`src/rtl/mips_control_fsm_pkg.sv`:
```
// rtl/mips_control_fsm_pkg.sv - opcode, funct, mux-select and state encodings for the MIPS control FSM
package mips_control_fsm_pkg;

  localparam int N = 32;

  localparam logic [5:0] OP_RTYPE = 6'h00;
  localparam logic [5:0] OP_LW    = 6'h23;
  localparam logic [5:0] OP_SW    = 6'h2B;
  localparam logic [5:0] OP_BEQ   = 6'h04;
  localparam logic [5:0] OP_ADDI  = 6'h08;
  localparam logic [5:0] OP_ORI   = 6'h0D;
  localparam logic [5:0] OP_J     = 6'h02;

  localparam logic [5:0] FUNCT_SLL = 6'h00;
  localparam logic [5:0] FUNCT_SRL = 6'h02;
  localparam logic [5:0] FUNCT_SRA = 6'h03;

  localparam logic [1:0] ALUOP_ADD   = 2'b00;
  localparam logic [1:0] ALUOP_SUB   = 2'b01;
  localparam logic [1:0] ALUOP_FUNCT = 2'b10;
  localparam logic [1:0] ALUOP_OR    = 2'b11;

  localparam logic [2:0] SRCB_B       = 3'd0;
  localparam logic [2:0] SRCB_FOUR    = 3'd1;
  localparam logic [2:0] SRCB_IMM     = 3'd2;
  localparam logic [2:0] SRCB_IMM_SH2 = 3'd3;
  localparam logic [2:0] SRCB_SHAMT   = 3'd4;

  localparam logic [1:0] PCSRC_ALU    = 2'd0;
  localparam logic [1:0] PCSRC_ALUOUT = 2'd1;
  localparam logic [1:0] PCSRC_JUMP   = 2'd2;

  typedef enum logic [3:0] {
    ST_FETCH,
    ST_DECODE,
    ST_MEMADR,
    ST_MEMRD,
    ST_MEMWB,
    ST_MEMWR,
    ST_REXE,
    ST_ALUWB_RD,
    ST_ADDIEXE,
    ST_ORIEXE,
    ST_ALUWB_RT,
    ST_BEQ,
    ST_JUMP,
    ST_ILLEGAL
  } state_t;

  function automatic logic is_shift_funct(input logic [5:0] funct);
    return (funct == FUNCT_SLL) || (funct == FUNCT_SRL) || (funct == FUNCT_SRA);
  endfunction

endpackage

```
`src/rtl/mips_control_fsm.sv`:
```
// rtl/mips_control_fsm.sv - multicycle MIPS control FSM (Moore outputs, gated by reset)
// Optional MIPS_CTRL_SHAMT_EN: shift functs select shamt as ALU y operand in REXE.
module mips_control_fsm
  import mips_control_fsm_pkg::*;
(
  input  logic       clk,
  input  logic       rst,
  input  logic [5:0] OP_code,
  input  logic [5:0] Funct,
  output logic       MemWrite,
  output logic       IRWrite,
  output logic       IorD,
  output logic       MemtoReg,
  output logic       RegDst,
  output logic       RegWrite,
  output logic       ALUSrcA,
  output logic [2:0] ALUSrcB,
  output logic [1:0] ALUOp,
  output logic [1:0] PCSource,
  output logic       PCWriteCond,
  output logic       PCWrite,
  output logic       illegal_op
);

  state_t state;
  state_t state_next;
  logic [2:0] rexe_srcb;

`ifdef MIPS_CTRL_SHAMT_EN
  assign rexe_srcb = is_shift_funct(Funct) ? SRCB_SHAMT : SRCB_B;
`else
  logic unused_funct;
  assign unused_funct = ^Funct;
  assign rexe_srcb    = SRCB_B;
`endif

  always_ff @(posedge clk or negedge rst) begin
    if (!rst) state <= ST_FETCH;
    else      state <= state_next;
  end

  // OP_code is only looked at in DECODE and MEMADR; it is held in the IR after FETCH.
  always_comb begin
    state_next = ST_FETCH;
    case (state)
      ST_FETCH:  state_next = ST_DECODE;
      ST_DECODE: begin
        case (OP_code)
          OP_RTYPE:      state_next = ST_REXE;
          OP_LW, OP_SW:  state_next = ST_MEMADR;
          OP_BEQ:        state_next = ST_BEQ;
          OP_ADDI:       state_next = ST_ADDIEXE;
          OP_ORI:        state_next = ST_ORIEXE;
          OP_J:          state_next = ST_JUMP;
          default:       state_next = ST_ILLEGAL;
        endcase
      end
      ST_MEMADR:   state_next = (OP_code == OP_SW) ? ST_MEMWR : ST_MEMRD;
      ST_MEMRD:    state_next = ST_MEMWB;
      ST_REXE:     state_next = ST_ALUWB_RD;
      ST_ADDIEXE:  state_next = ST_ALUWB_RT;
      ST_ORIEXE:   state_next = ST_ALUWB_RT;
      default:     state_next = ST_FETCH;
    endcase
  end

  // Reset gates every output, so FETCH strobes do not appear while rst is held low.
  always_comb begin
    MemWrite    = 1'b0;
    IRWrite     = 1'b0;
    IorD        = 1'b0;
    MemtoReg    = 1'b0;
    RegDst      = 1'b0;
    RegWrite    = 1'b0;
    ALUSrcA     = 1'b0;
    ALUSrcB     = SRCB_B;
    ALUOp       = ALUOP_ADD;
    PCSource    = PCSRC_ALU;
    PCWriteCond = 1'b0;
    PCWrite     = 1'b0;
    illegal_op  = 1'b0;
    if (rst) begin
      case (state)
        ST_FETCH: begin
          IRWrite = 1'b1;
          ALUSrcB = SRCB_FOUR;
          PCWrite = 1'b1;
        end
        ST_DECODE: ALUSrcB = SRCB_IMM_SH2;
        ST_MEMADR: begin
          ALUSrcA = 1'b1;
          ALUSrcB = SRCB_IMM;
        end
        ST_MEMRD: IorD = 1'b1;
        ST_MEMWB: begin
          RegWrite = 1'b1;
          MemtoReg = 1'b1;
        end
        ST_MEMWR: begin
          IorD     = 1'b1;
          MemWrite = 1'b1;
        end
        ST_REXE: begin
          ALUSrcA = 1'b1;
          ALUSrcB = rexe_srcb;
          ALUOp   = ALUOP_FUNCT;
        end
        ST_ALUWB_RD: begin
          RegWrite = 1'b1;
          RegDst   = 1'b1;
        end
        ST_ADDIEXE: begin
          ALUSrcA = 1'b1;
          ALUSrcB = SRCB_IMM;
          ALUOp   = ALUOP_ADD;
        end
        ST_ORIEXE: begin
          ALUSrcA = 1'b1;
          ALUSrcB = SRCB_IMM;
          ALUOp   = ALUOP_OR;
        end
        ST_ALUWB_RT: RegWrite = 1'b1;
        ST_BEQ: begin
          ALUSrcA     = 1'b1;
          ALUOp       = ALUOP_SUB;
          PCWriteCond = 1'b1;
          PCSource    = PCSRC_ALUOUT;
        end
        ST_JUMP: begin
          PCWrite  = 1'b1;
          PCSource = PCSRC_JUMP;
        end
        ST_ILLEGAL: illegal_op = 1'b1;
        default: ;
      endcase
    end
  end

endmodule

```
`config.mk`:
```
export PLATFORM = asap7
export DESIGN_NAME = mips_control_fsm
export DESIGN_NICKNAME = d
export VERILOG_FILES = /design/src/rtl/mips_control_fsm_pkg.sv /design/src/rtl/mips_control_fsm.sv
export SDC_FILE = /design/constraint.sdc
export NUM_CORES = 1
export LEC_CHECK = 0
export BUFFER_PORTS_ARGS = -buffer_cell BUFx4_ASAP7_75t_R
export CORE_UTILIZATION = 43
export CORNER = BC
export CTS_CLUSTER_DIAMETER = 8
export DETAILED_ROUTE_END_ITERATION = 8
export GPL_TIMING_DRIVEN = 1
export PLACE_DENSITY = 0.77
export SLEW_MARGIN = 15
export SYNTH_ARGS = -nofsm -noshare
export SYNTH_HDL_FRONTEND = slang
export SYNTH_SLANG_ARGS = --single-unit
```
`constraint.sdc`:
```
# times in ps, capacitances in fF
create_clock -name clk -period 155 [get_ports clk]
set_input_delay 23.25 -clock clk [delete_from_list [all_inputs] [get_ports clk]]
set_output_delay 23.25 -clock clk [all_outputs]
set_load 1 [all_outputs]
```
== Yosys cells after proc, flatten, opt, wreduce, memory -nomap -nowiden ==
Index checks and enable logic that the tools add are counted.
Word-level totals
  bits in registers: 4
  input port bits: 14
  output and inout port bits: 17
  logic and storage cells: 58
Cells by class
  equal/unequal tests: 19
  multiplexer cells: 29
  reductions and logical operators: 9
Operator list (count)
  $pmux W4 S6: 2
  $eq A4 B4 Y1 const B: 6
  $mux W1: 20
  $eq A4 B3 Y1 const B: 4
  $eq A6 B4 Y1 const B: 2
  $eq A6 B6 Y1 const B: 2
  $pmux W2 S3: 2
  $eq A4 B2 Y1 const B: 2
  $reduce_or A2 Y1: 4
  $eq A6 B2 Y1 const B: 1
  $eq A6 B3 Y1 const B: 1
  $logic_not A6 Y1: 1
  $mux W2: 3
  $reduce_or A3 Y1: 2
  $reduce_or A5 Y1: 1
  $eq A4 B1 Y1 const B: 1
  $logic_not A4 Y1: 1
  $pmux W2 S2: 1
  $mux W3: 1

== Logic depth before layout (Yosys ltp) ==
Gate-level depths: netlist of the first run.
  word-level depth: 4
  mapped depth: 5
  mapped depth without buffers: 4

== Worst setup path after synthesis of the first run ==
Ideal clock, no wire load.
  path type: register to output
  start: reg state[1]
  end: out RegWrite
  data arrival time: 128.4 ps
  required time: 131.8 ps
  path slack: 3.3 ps
  stages on the path, launching flop included: 5
  buffers on the path: 1
  cell sequence: DFFASRHQNx1 BUFx2 OA211x2 OA21x2 OA21x2
On the way
  word-level cells in the longest chain between the ends: 4
  elaborated cells on any way between the ends: 6
  classes of those cells: 3 x eq/ne; 2 x mux; 1 x reduce/logical
RTL lines
  start, declared: RTL line mips_control_fsm.sv:25  | state_t state;
  start signal, assigned: RTL line mips_control_fsm.sv:39  | else state <= state_next;
  $eq A4 B4 Y1 / $eq A4 B3 Y1 (equally long branches): RTL line mips_control_fsm.sv:83  | case (state)
  $reduce_or A3 Y1 (no source line) *
  $mux W1 *: RTL line mips_control_fsm.sv:83
  $mux W1 *: RTL line mips_control_fsm.sv:82  | if (rst) begin
  end, declared: RTL line mips_control_fsm.sv:15  | output logic RegWrite,
Mark *: on every way between the ends. The rest lies on a longest branch, timed or not.

== Worst setup path in the final report of the first run ==
  start: reg state[3]
  end: out RegWrite
The elaborated chain is that of the path after synthesis.

==> run metrics, run 1 <==
largest net degree at the start of global routing 9; LEAKAGE 11.3 nW; max_slew headroom 88.2%; Final WS setup -37.9 ps; maximum clock rate 5180 MHz; fraction of the cycle the final worst path needs 124%; setup violators final 16; Critical Path AT 170 ps; overall routed net length 217 um; main combinational cell family by area after synthesis simple AND/OR/NAND/NOR gates; CTS HTree Levels 1; Setup CP Type reg2out; placed cells 141; routed vias a little under 900; Top Registers state x4; Die Wd 6.53 um; CTS Buffer Depth 2; min-delay worst type in2async; cts bufs inserted 3; Vias per Instance between 5 and 6; cell internal pwr ~0.48 mW; worst-case hold slack approximately 13 ps; switching portion of total power between 30% and 40%; Synth cell types 29; Root Buffer BUFx2; CP peak stage delay roughly 52 ps; post-synthesis simple-gate area fraction roughly 43%; startpoint types register; Antenna Nets Post-Route 0; sequential area share after synthesis roughly 17%; share of post-route cells with drive strength above 1 66.1%; Reg2Reg Depth 6; synthesized area a little under 9 um^2; Final Skew approximately 1.2 ps; Layout fillers roughly 90; CP max FO 5; Crit-path slowest cell DFFASRHQNx1; Reg clk slew, reported paths about 7.9 ps; CP most frequent cell OA21x2; RSZ-0062 raised after global routing yes; GRT Total Usage roughly 6.5%; adder-cell share of the synthesized area 0%; xor-xnor portion of the synthesized cell area 5.46%; Placement Rows 16; Mapped Cells 75; hold buffers post-CTS 0; worst path bufs/invs 2; antenna cell count 0; Biggest register state; final hold vios 0; flop2flop setup slack 0.9 ps; io pins 31; grt ovf 0; Core Box Area slightly below 20 um^2; drt wl/cell 1.39 um; Clk Latency, worst-skew pair around 26 ps; maxcap violations 0; CTS tree done; Compound-Gate Fraction of Synth Area 23.0%; first-pass GRT wire length 357 um; placer congestion estimate about 0.48; reg-to-reg critical path startpoint state[2]$_DFF_PN0_; Initial Utilization between 40 and 50%; CP Cell Sequence BUFx3 > OA211x2 > OA21x2 > OA21x2 > BUFx6f; clk sinks 4; failing checks setup timing; die area 42.6 um^2; detailed placement HPWL roughly 160 um; clock group share of total power under 10%; vias in the first global route roughly 850; Flop pwr share 11.1%; status finished, violations left; Slew Limit Fails 0; Area growth syn-to-layout 74.2%; Worst VDD drop approximately 15 mV; initial DRC count 16; synth warn 1; Yosys reg bits 4; DR pass1 iterations 2; Worst EP required 132 ps; P_sw between 0.2 and 0.3 mW; drt drc 0; IO Port Bufs 23; R2R Path End state[1]$_DFF_PN0_; Setup crit end kind output pin; final cell count without fillers around 160; Logic pwr share between 80% and 90%; Top delay family on crit path compound AO/OA/AOI/OAI gates; final net count 140; Mean Syn Cell Area 0.117 um^2; Cell Pwr Density slightly below 50,000 nW/um^2; Slew @ Worst Pin between 30 and 40 ps; max reg flops 4; die height roughly 6.5 um; Min Clock Period, post-route 193 ps
-- through the flow --
stage / setup slack, ps / instance area, um^2 / total power, mW / TNS (ps) / utilization, %
5_1_grt: -41.8 / 15.3 / 0.780 / -473 / 79.2
3_3_place_gp: -19.7 / 13.0 / 0.558 / -94.5 / 67.1
3_5_place_dp: -20.4 / 13.0 / 0.563 / -102 / 67.1
6_report: -37.9 / 15.3 / 0.756 / -400 / 79.2
4_1_cts: -39.5 / 14.4 / 0.685 / -419 / 74.2
2_1_floorplan: 3.32 / 8.94 / 0.390 / 0 / -
-- cells in the mapped netlist --
master	number	area [um^2]
XOR2x2	2	0.321
AND4x1	4	0.408
BUFx2	5	0.365
XNOR2x2	1	0.160
AOI211x1	3	0.525
INVx2	1	0.0583
AND5x1	1	0.117
AO21x1	3	0.262
OA211x2	4	0.467
OR3x2	1	0.102
DFFASRHQNx1	4	1.52
BUFx6f	1	0.146
OA21x2	3	0.306
OR3x1	1	0.0875
TIEHIx1	1	0.0437
AND3x4	3	0.612
AND4x2	1	0.117
INVx1	6	0.262
NOR2x1	4	0.350
OR2x6	1	0.175
AND2x2	6	0.525
OR4x1	2	0.204
NAND2x1	1	0.0875
AND3x1	8	0.700
AND2x4	2	0.292
BUFx3	1	0.0875
OAI21x1	3	0.350
TIELOx1	1	0.0437
AOI21x1	1	0.117
-- worst max-delay path by stage --
stage | startpoint | end | slack, ps | depth (start not counted)
finish | state[3]$_DFF_PN0_ | RegWrite | -38 | 5
global route | state[3]$_DFF_PN0_ | RegWrite | -42 | 5
CTS | state[3]$_DFF_PN0_ | RegWrite | -39 | 5
detailed placement | state[3]$_DFF_PN0_ | PCWrite | -20 | 5
global placement | state[3]$_DFF_PN0_ | PCWrite | -20 | 5
floorplan | state[1]$_DFF_PN0_ | RegWrite | 3 | 4
-- placed cells by master, fill, tap and decap left out --
cell / synthesis / routed
AOI211x1: 3 / 3
AND3x4: 3 / 4
BUFx2: 5 / 3
INVx2: 1 / 2
OAI21x1: 3 / 3
AND4x1: 4 / 4
OA21x2: 3 / 3
TIELOx1: 1 / 1
OR3x2: 1 / 1
OR2x6: 1 / 1
BUFx3: 1 / 21
BUFx4: 0 / 8
AO21x1: 3 / 3
TIEHIx1: 1 / 4
NOR2x2: 0 / 1
XNOR2x2: 1 / 1
BUFx4f: 0 / 6
AND2x2: 6 / 5
NAND2x2: 0 / 1
AND5x1: 1 / 1
XOR2x2: 2 / 2
DFFASRHQNx1: 4 / 4
AOI21x1: 1 / 1
OR4x1: 2 / 2
AND4x2: 1 / 1
OR3x1: 1 / 1
NOR2x1: 4 / 3
BUFx6f: 1 / 15
AND3x1: 8 / 7
INVx1: 6 / 5
AND2x4: 2 / 3
OA211x2: 4 / 4
-- cells by family (layout without fill, tap and decap cells) --
logic type | Yosys count | in the layout
XOR/XNOR | 3 | 3
flip-flops | 4 | 4
AND/OR/NAND/NOR | 35 | 35
other | 2 | 5
buffers and inverters | 14 | 60
AO/OA/AOI/OAI | 17 | 17
-- power by group through the flow --
stage	Clock (mW)	Sequential [mW]	Combinational, mW
final	0.0424	0.0842	0.630
after global routing	0.0445	0.0857	0.650
after CTS	0.0418	0.0860	0.557
after detailed placement	0	0.0853	0.478
after global placement	0	0.0852	0.473
after floorplan	0	0.0773	0.313
-- per-layer routing --
layer	global-route usage (%)	up-vias	wire length [um]
M7	0	-	0
M4	3.20	14	20
M1	-	356	-
M3	13.2	58	110
M2	13.2	467	78
M6	0	0	0
M5	1.74	0	8
-- area by class of cell --
| cell class | count | area [um^2] | share of cell area (%) |
|---|---|---|---|
| tap | 32 | 0.933 | 6.08 |
| sequential | 4 | 1.52 | 9.89 |
| multi-input combinational | 55 | 6.58 | 42.9 |
| tie | 5 | 0.219 | 1.43 |
| clock buffer | 3 | 0.219 | 1.43 |
| timing repair buffer | 50 | 5.54 | 36.1 |
| inverter | 7 | 0.335 | 2.19 |
-- timing repair --
action | in CTS | in global routing
gates resized for setup | 24 | 10
endpoints found under the setup margin | 16 | 16
pin swaps | 12 | 12
setup buffers | 6 | 6
No activity file was read; power rests on OpenSTA's default activity.
==> run 2: changes to the inputs <==
--- a/config.mk
+++ b/config.mk
@@ -6,12 +6,13 @@
 export NUM_CORES = 1
 export LEC_CHECK = 0
 export BUFFER_PORTS_ARGS = -buffer_cell BUFx4_ASAP7_75t_R
-export CORE_UTILIZATION = 43
+export CORE_UTILIZATION = 47
 export CORNER = BC
 export CTS_CLUSTER_DIAMETER = 8
 export DETAILED_ROUTE_END_ITERATION = 8
 export GPL_TIMING_DRIVEN = 1
-export PLACE_DENSITY = 0.77
+export HOLD_SLACK_MARGIN = 6.0
+export PLACE_DENSITY = 0.79
 export SLEW_MARGIN = 15
 export SYNTH_ARGS = -nofsm -noshare
 export SYNTH_HDL_FRONTEND = slang
==> constraint.sdc (replaced) <==
# times in ps, capacitances in fF
create_clock -name clk -period 190 [get_ports clk]
set_input_delay 28.5 -clock clk [delete_from_list [all_inputs] [get_ports clk]]
set_output_delay 28.5 -clock clk [all_outputs]
set_load 1 [all_outputs]
==> run 2 against run 1 <==
The run still ends with setup timing unresolved; via count decreased by 4.9%; die area decreased by 5.9%; worst setup slack improved by 33 ps; sequential power decreased by 14%; critical path depth unchanged; sequential share of layout area increased by 1.1 points; routed wire length decreased by 6.0%; combinational power decreased by 31%; clock skew decreased by 0.18 ps; critical path type unchanged; largest cell class unchanged.
==> run metrics, run 2 (synthesized netlist as in run 1, its figures left out) <==
worst-case hold slack 16.9 ps (+3.66 ps); final hold vios 0 (unchanged); fraction of the cycle the final worst path needs 102%; Slew @ Worst Pin 37.7 ps (-0.236 ps); Setup WS pre-CTS 10.3 ps (+30.7 ps); P_sw 0.203 mW (-25%); cts bufs inserted 3 (unchanged); cell internal pwr 0.334 mW (-31%); Area growth syn-to-layout 56.6%; Min Clock Period, post-route just under 200 ps; worst path bufs/invs 2 (unchanged); Layout fillers 102 (+15%); clk sinks 4 (unchanged); CTS HTree Levels 1 (unchanged); CP Cell Sequence BUFx3 > OA211x2 > AO21x1 > AND2x2 > BUFx6f; routed vias 851 (-4.9%); min-delay worst type in2async; Die Wd 6.33 um (-3.0%); Final Skew 1.02 ps (-0.180 ps); CP peak stage delay 52 ps (about the same); Final WS setup -4.73 ps (+33.1 ps); M4 Usage GRT 1.13% (-2.1 points); drt drc 0 (unchanged); Worst EP required 162 ps (+30 ps); die area 40.0 um^2 (-5.9%); Root Buffer BUFx2; commonest cells after routing, fill and taps aside BUFx4, BUFx3, AND3x1; Clk Latency, worst-skew pair 25 ps (about the same); Top Registers state x4; gr busiest metal M2; setup violators final 2 (-14); Crit-path slowest cell DFFASRHQNx1; flop2flop setup slack 47 ps (+46 ps); antenna cell count 0 (unchanged); most common cell after layout, fill and taps aside BUFx4; Biggest register state; final net count 130 (-7.1%); Placement Rows 15 (-1); Top delay family on crit path flip-flops; M3 Resource Use GR 11.9% (-1.3 points); DR pass1 iterations 4 (+2); die height 6.33 um (-3.0%); Initial Utilization 51.0% (+5.5 points); RSZ-0062 raised after global routing yes; Slew Limit Fails 0 (unchanged); initial DRC count 14 (-2); startpoint types register; Flop pwr share 13.5% (+2.4 points); maximum clock rate 5140 MHz; maxcap violations 0 (unchanged); Worst VDD drop 13.9 mV (-5.3%); register area 1.52 um^2 (unchanged); io pins 31 (unchanged); final cell count without fillers 144 (-7.7%); Critical Path AT 166 ps (-3 ps); IO Port Bufs 23 (unchanged); overall routed net length 204 um (-6.0%); CP max FO 4 (-1); Antenna Nets Post-Route 0 (unchanged); share of post-route cells with drive strength above 1 62.3% (-3.8 points); Vias per Instance 5.91 (+3.0%); drt wl/cell 1.42 um (+1.8%); LEAKAGE 9.55 nW (-16%); largest net degree at the start of global routing 15 (+6); Reg clk slew, reported paths 7 ps (about the same); Cell Pwr Density 39,000 nW/um^2 (-21%); detailed placement HPWL 157 um (-3.4%); switching portion of total power 37.8% (+1.8 points); Core Box Area 17.3 um^2 (-11%); placer congestion estimate 0.493 (+3.7%); Fin Setup TNS -8.56 ps (+392 ps); max reg flops 4 (unchanged); placed cells 130 (-7.8%); CTS Buffer Depth 2 (unchanged); Setup crit end kind output pin; vias in the first global route 831 (-2.7%); area occupied by multi-input gates 6.46 um^2 (-1.8%); clock group share of total power 6.1% (+0.5 points); failing checks setup timing; status finished, violations left; Logic pwr share 80.4% (-2.9 points); first-pass GRT wire length 332 um (-7.0%); Setup CP Type reg2out; GRT Total Usage 6.19% (-0.27 points); max_slew headroom 88.2% (about the same); CTS tree done; M2 GRT Util 12.6% (-0.67 points); grt ovf 0 (unchanged)
-- run 2: cell count changes in the layout (fill, tap and decap cells not counted), sizes merged --
| cell | previous run | this run |
|---|---|---|
| BUF | 53 | 43 |
-- run 2: stage by stage --
stage	utilization, %	cell area, um^2	power [mW]
after floorplan	-	8.94	0.318
after global placement	70.0	12.1	0.406
after detailed placement	70.0	12.1	0.409
after CTS	76.7	13.3	0.500
after global routing	79.8	13.8	0.555
final	79.8	13.8	0.538
-- run 2: path summary, 6_finish.rpt --
kind,depth (start not counted),start,endpoint
min reg2reg,3,state[0]$_DFF_PN0_,state[3]$_DFF_PN0_
max in group asynchronous,2,rst,state[1]$_DFF_PN0_
min in group clk,5,OP_code[0],state[2]$_DFF_PN0_
min,2,rst,state[0]$_DFF_PN0_
max reg2reg,5,state[0]$_DFF_PN0_,state[1]$_DFF_PN0_
max,5,state[2]$_DFF_PN0_,ALUSrcA
-- run 2: per-layer routing --
| layer | share of wire [%] | wire [um] | vias up |
|---|---|---|---|
| M1 | - | - | 336 |
| M2 | 32 | 66 | 441 |
| M3 | 51 | 104 | 50 |
| M4 | 7.4 | 15 | 24 |
| M5 | 8.3 | 17 | 0 |
| M6 | 0 | 0 | 0 |
| M7 | 0 | 0 | - |
-- run 2: area by class of cell --
| cell class | count | area share [%] |
|---|---|---|
| well taps | 30 | 6.34 |
| repair buffers | 40 | 30.1 |
| tie cells | 5 | 1.59 |
| flip-flops and latches | 4 | 11.0 |
| clock buffers | 3 | 1.59 |
| multi-input cells | 55 | 46.8 |
| inverters | 7 | 2.54 |
-- run 2: power groups by stage --
stage	clock network, mW	registers, mW	logic [mW]
after floorplan	0	0.0630	0.255
after global placement	0	0.0757	0.330
after detailed placement	0	0.0764	0.332
after CTS	0.0328	0.0725	0.395
after global routing	0.0346	0.0740	0.446
final	0.0330	0.0724	0.432
-- run 2: timing repair --
item,in CTS,in global routing
setup buffers,7,3
endpoints found under the hold margin,2,0
hold buffers,1,0
endpoints found under the setup margin,9,8
gates resized for setup,7,10
pin swaps,3,9
==> run 3: changes to the inputs <==
--- a/config.mk
+++ b/config.mk
@@ -6,13 +6,15 @@
 export NUM_CORES = 1
 export LEC_CHECK = 0
 export BUFFER_PORTS_ARGS = -buffer_cell BUFx4_ASAP7_75t_R
-export CORE_UTILIZATION = 47
+export CELL_PAD_IN_SITES_DETAIL_PLACEMENT = 0
+export CELL_PAD_IN_SITES_GLOBAL_PLACEMENT = 2
+export CORE_UTILIZATION = 27
 export CORNER = BC
 export CTS_CLUSTER_DIAMETER = 8
 export DETAILED_ROUTE_END_ITERATION = 8
 export GPL_TIMING_DRIVEN = 1
 export HOLD_SLACK_MARGIN = 6.0
-export PLACE_DENSITY = 0.79
+export PLACE_DENSITY_LB_ADDON = 0.1
 export SLEW_MARGIN = 15
 export SYNTH_ARGS = -nofsm -noshare
 export SYNTH_HDL_FRONTEND = slang
==> constraint.sdc (replaced) <==
# times in ps, capacitances in fF
create_clock -name clk -period 180 [get_ports clk]
set_input_delay 27 -clock clk [delete_from_list [all_inputs] [get_ports clk]]
set_output_delay 27 -clock clk [all_outputs]
set_load 1 [all_outputs]
==> run 3 against run 2 <==
The run still ends with setup timing unresolved; core utilization shrank 30 points; worst setup slack lost 6.9 ps; power grew 20%; die area increased by 48%; routed wire length grew 12%; via count grew 4.3%; clock power rose by 4%; sequential power shrank 0.8%; critical endpoint is now RegWrite; critical path type unchanged; cell count up 14%; register-to-register slack worse by 39 ps; clock skew down 0.29 ps; largest cell class unchanged.
==> run metrics, run 3 (synthesized netlist as in run 1, its figures left out) <==
status finished, violations left; failing checks setup timing; RSZ-0062 raised after global routing yes; clock group share of total power 5.3% (-0.8 points); max_slew headroom 88.8% (+0.60 points); Vias per Instance 5.41 (-8.4%); maxcap violations 0 (unchanged); placed cells 140 (+7.7%); CP Cell Sequence BUFx3 > OA211x2 > OA21x2 > OA21x2 > BUFx6f; Layout fillers 176 (+73%); detailed placement HPWL 162 um (+3.4%); CP peak stage delay 51 ps (about the same); fraction of the cycle the final worst path needs 106%; most common cell after layout, fill and taps aside BUFx3; IO Port Bufs 23 (unchanged); Clk Latency, worst-skew pair 25 ps (about the same); die height 7.71 um (+22%); switching portion of total power 36.0% (-1.8 points); max reg flops 4 (unchanged); Slew Limit Fails 0 (unchanged); Crit-path slowest cell DFFASRHQNx1; CTS tree done; first-pass GRT wire length 361 um (+8.7%); share of post-route cells with drive strength above 1 65.3% (+3.0 points); CP most frequent cell OA21x2; Worst EP required 153 ps (-9 ps); overall routed net length 229 um (+12%); drt drc 0 (unchanged); Logic pwr share 83.6% (+3.2 points); initial DRC count 32 (+18); LEAKAGE 11.0 nW (+15%); flop2flop setup slack 7 ps (-39 ps); Pwr Total 0.646 mW (+20%); routed vias 888 (+4.3%); placer congestion estimate 0.498 (+0.95%); setup violators final 9 (+7); Placement Rows 20 (+5); Top delay family on crit path compound AO/OA/AOI/OAI gates; Setup crit end kind output pin; drt wl/cell 1.40 um (-1.4%); GRT Total Usage 4.82% (-1.4 points); M2 Wirelength 86 um (+30%); final cell count without fillers 164 (+14%); grt ovf 0 (unchanged); DR pass1 iterations 2 (-2); M4 wire length 20 um (+33%); cell internal pwr 0.413 mW (+24%); Critical Path AT 165 ps (-2 ps); commonest cells after routing, fill and taps aside BUFx3, BUFx6f, BUFx4; io pins 31 (unchanged); routed wl M3 109 um (+4.8%); cts bufs inserted 3 (unchanged); startpoint types register; Setup CP Type reg2out; Cell Pwr Density 42,200 nW/um^2 (+8.2%); P_sw 0.232 mW (+14%); Worst VDD drop 21.1 mV (+52%); min-delay worst type in2async; clk sinks 4 (unchanged); Slew @ Worst Pin 35.8 ps (-1.91 ps); Top Registers state x4; CTS HTree Levels 1 (unchanged); die area 59.5 um^2 (+48%); Final WS setup -11.6 ps (-6.88 ps); final net count 140 (+7.7%); Min Clock Period, post-route about 190 ps; Final Skew 0.731 ps (-0.292 ps); final hold vios 0 (unchanged); maximum clock rate around 5200 MHz; vias in the first global route 806 (-3.0%); Flop pwr share 11.1% (-2.4 points); max layer used M5; Reg clk slew, reported paths 7 ps (about the same); Die Wd 7.71 um (+22%); Root Buffer BUFx2; largest net degree at the start of global routing 15 (unchanged); Antenna Nets Post-Route 0 (unchanged); antenna cell count 0 (unchanged); Core Box Area 30.6 um^2 (+77%); Area growth syn-to-layout 73.8%; CP max FO 5 (+1); Initial Utilization 28.8% (-22 points); CTS Buffer Depth 2 (unchanged); worst path bufs/invs 2 (unchanged); Biggest register state
[run 3: final timing paths]
kind / start / to / cells after the start
setup / recovery: state[1]$_DFF_PN0_ / RegWrite / 5
hold / removal: rst / state[3]$_DFF_PN0_ / 2
setup reg to reg: state[1]$_DFF_PN0_ / state[2]$_DFF_PN0_ / 7
hold reg to reg: state[0]$_DFF_PN0_ / state[2]$_DFF_PN0_ / 2
max in group asynchronous: rst / state[2]$_DFF_PN0_ / 2
min in group clk: OP_code[0] / state[2]$_DFF_PN0_ / 5
[run 3: final cells by class]
type | instances | area (um^2) | share of cell area, %
Clock buffer | 3 | 0.219 | 1.43
Inverter | 7 | 0.335 | 2.19
Multi-Input combinational cell | 55 | 6.46 | 42.2
Sequential cell | 4 | 1.52 | 9.90
Tap cell | 40 | 1.17 | 7.62
Tie cell | 5 | 0.219 | 1.43
Timing Repair Buffer | 50 | 5.39 | 35.2
[run 3: power by group through the flow]
stage | clock network [mW] | logic [mW] | registers [mW]
6_report | 0.0343 | 0.540 | 0.0718
5_1_grt | 0.0370 | 0.559 | 0.0727
4_1_cts | 0.0350 | 0.461 | 0.0715
3_5_place_dp | 0 | 0.361 | 0.0772
3_3_place_gp | 0 | 0.364 | 0.0766
2_1_floorplan | 0 | 0.269 | 0.0665
[run 3: per-stage QoR]
| step | setup TNS (ps) | utilization [%] | hold WS (ps) | setup WS (ps) | instance area, um^2 |
|---|---|---|---|---|---|
| 5_1_grt | -106 | 50.0 | 15.1 | -16.5 | 15.3 |
| 4_1_cts | -48.4 | 46.0 | 15.8 | -11.7 | 14.1 |
| 2_1_floorplan | 0 | - | 10.1 | 24.6 | 8.94 |
| 3_3_place_gp | 0 | 40.6 | 36.3 | 2.12 | 12.4 |
| 3_5_place_dp | 0 | 40.6 | 36.4 | 1.46 | 12.4 |
| 6_report | -50.1 | 50.0 | 15.9 | -11.6 | 15.3 |
[run 3: routing by layer]
metal,vias up,track usage [%]
M6,0,0
M2,467,10.3
M5,0,2.22
M1,356,-
M7,-,0
M3,45,8.89
M4,20,2.24
[run 3: timing repair]
item | 4_1_cts | 5_1_grt
setup buffers | 9 | 11
gates resized for setup | 20 | 9
pin swaps | 9 | 4
setup endpoints to repair | 14 | 14
endpoints found under the hold margin | 4 | 0
hold buffers | 1 | 0
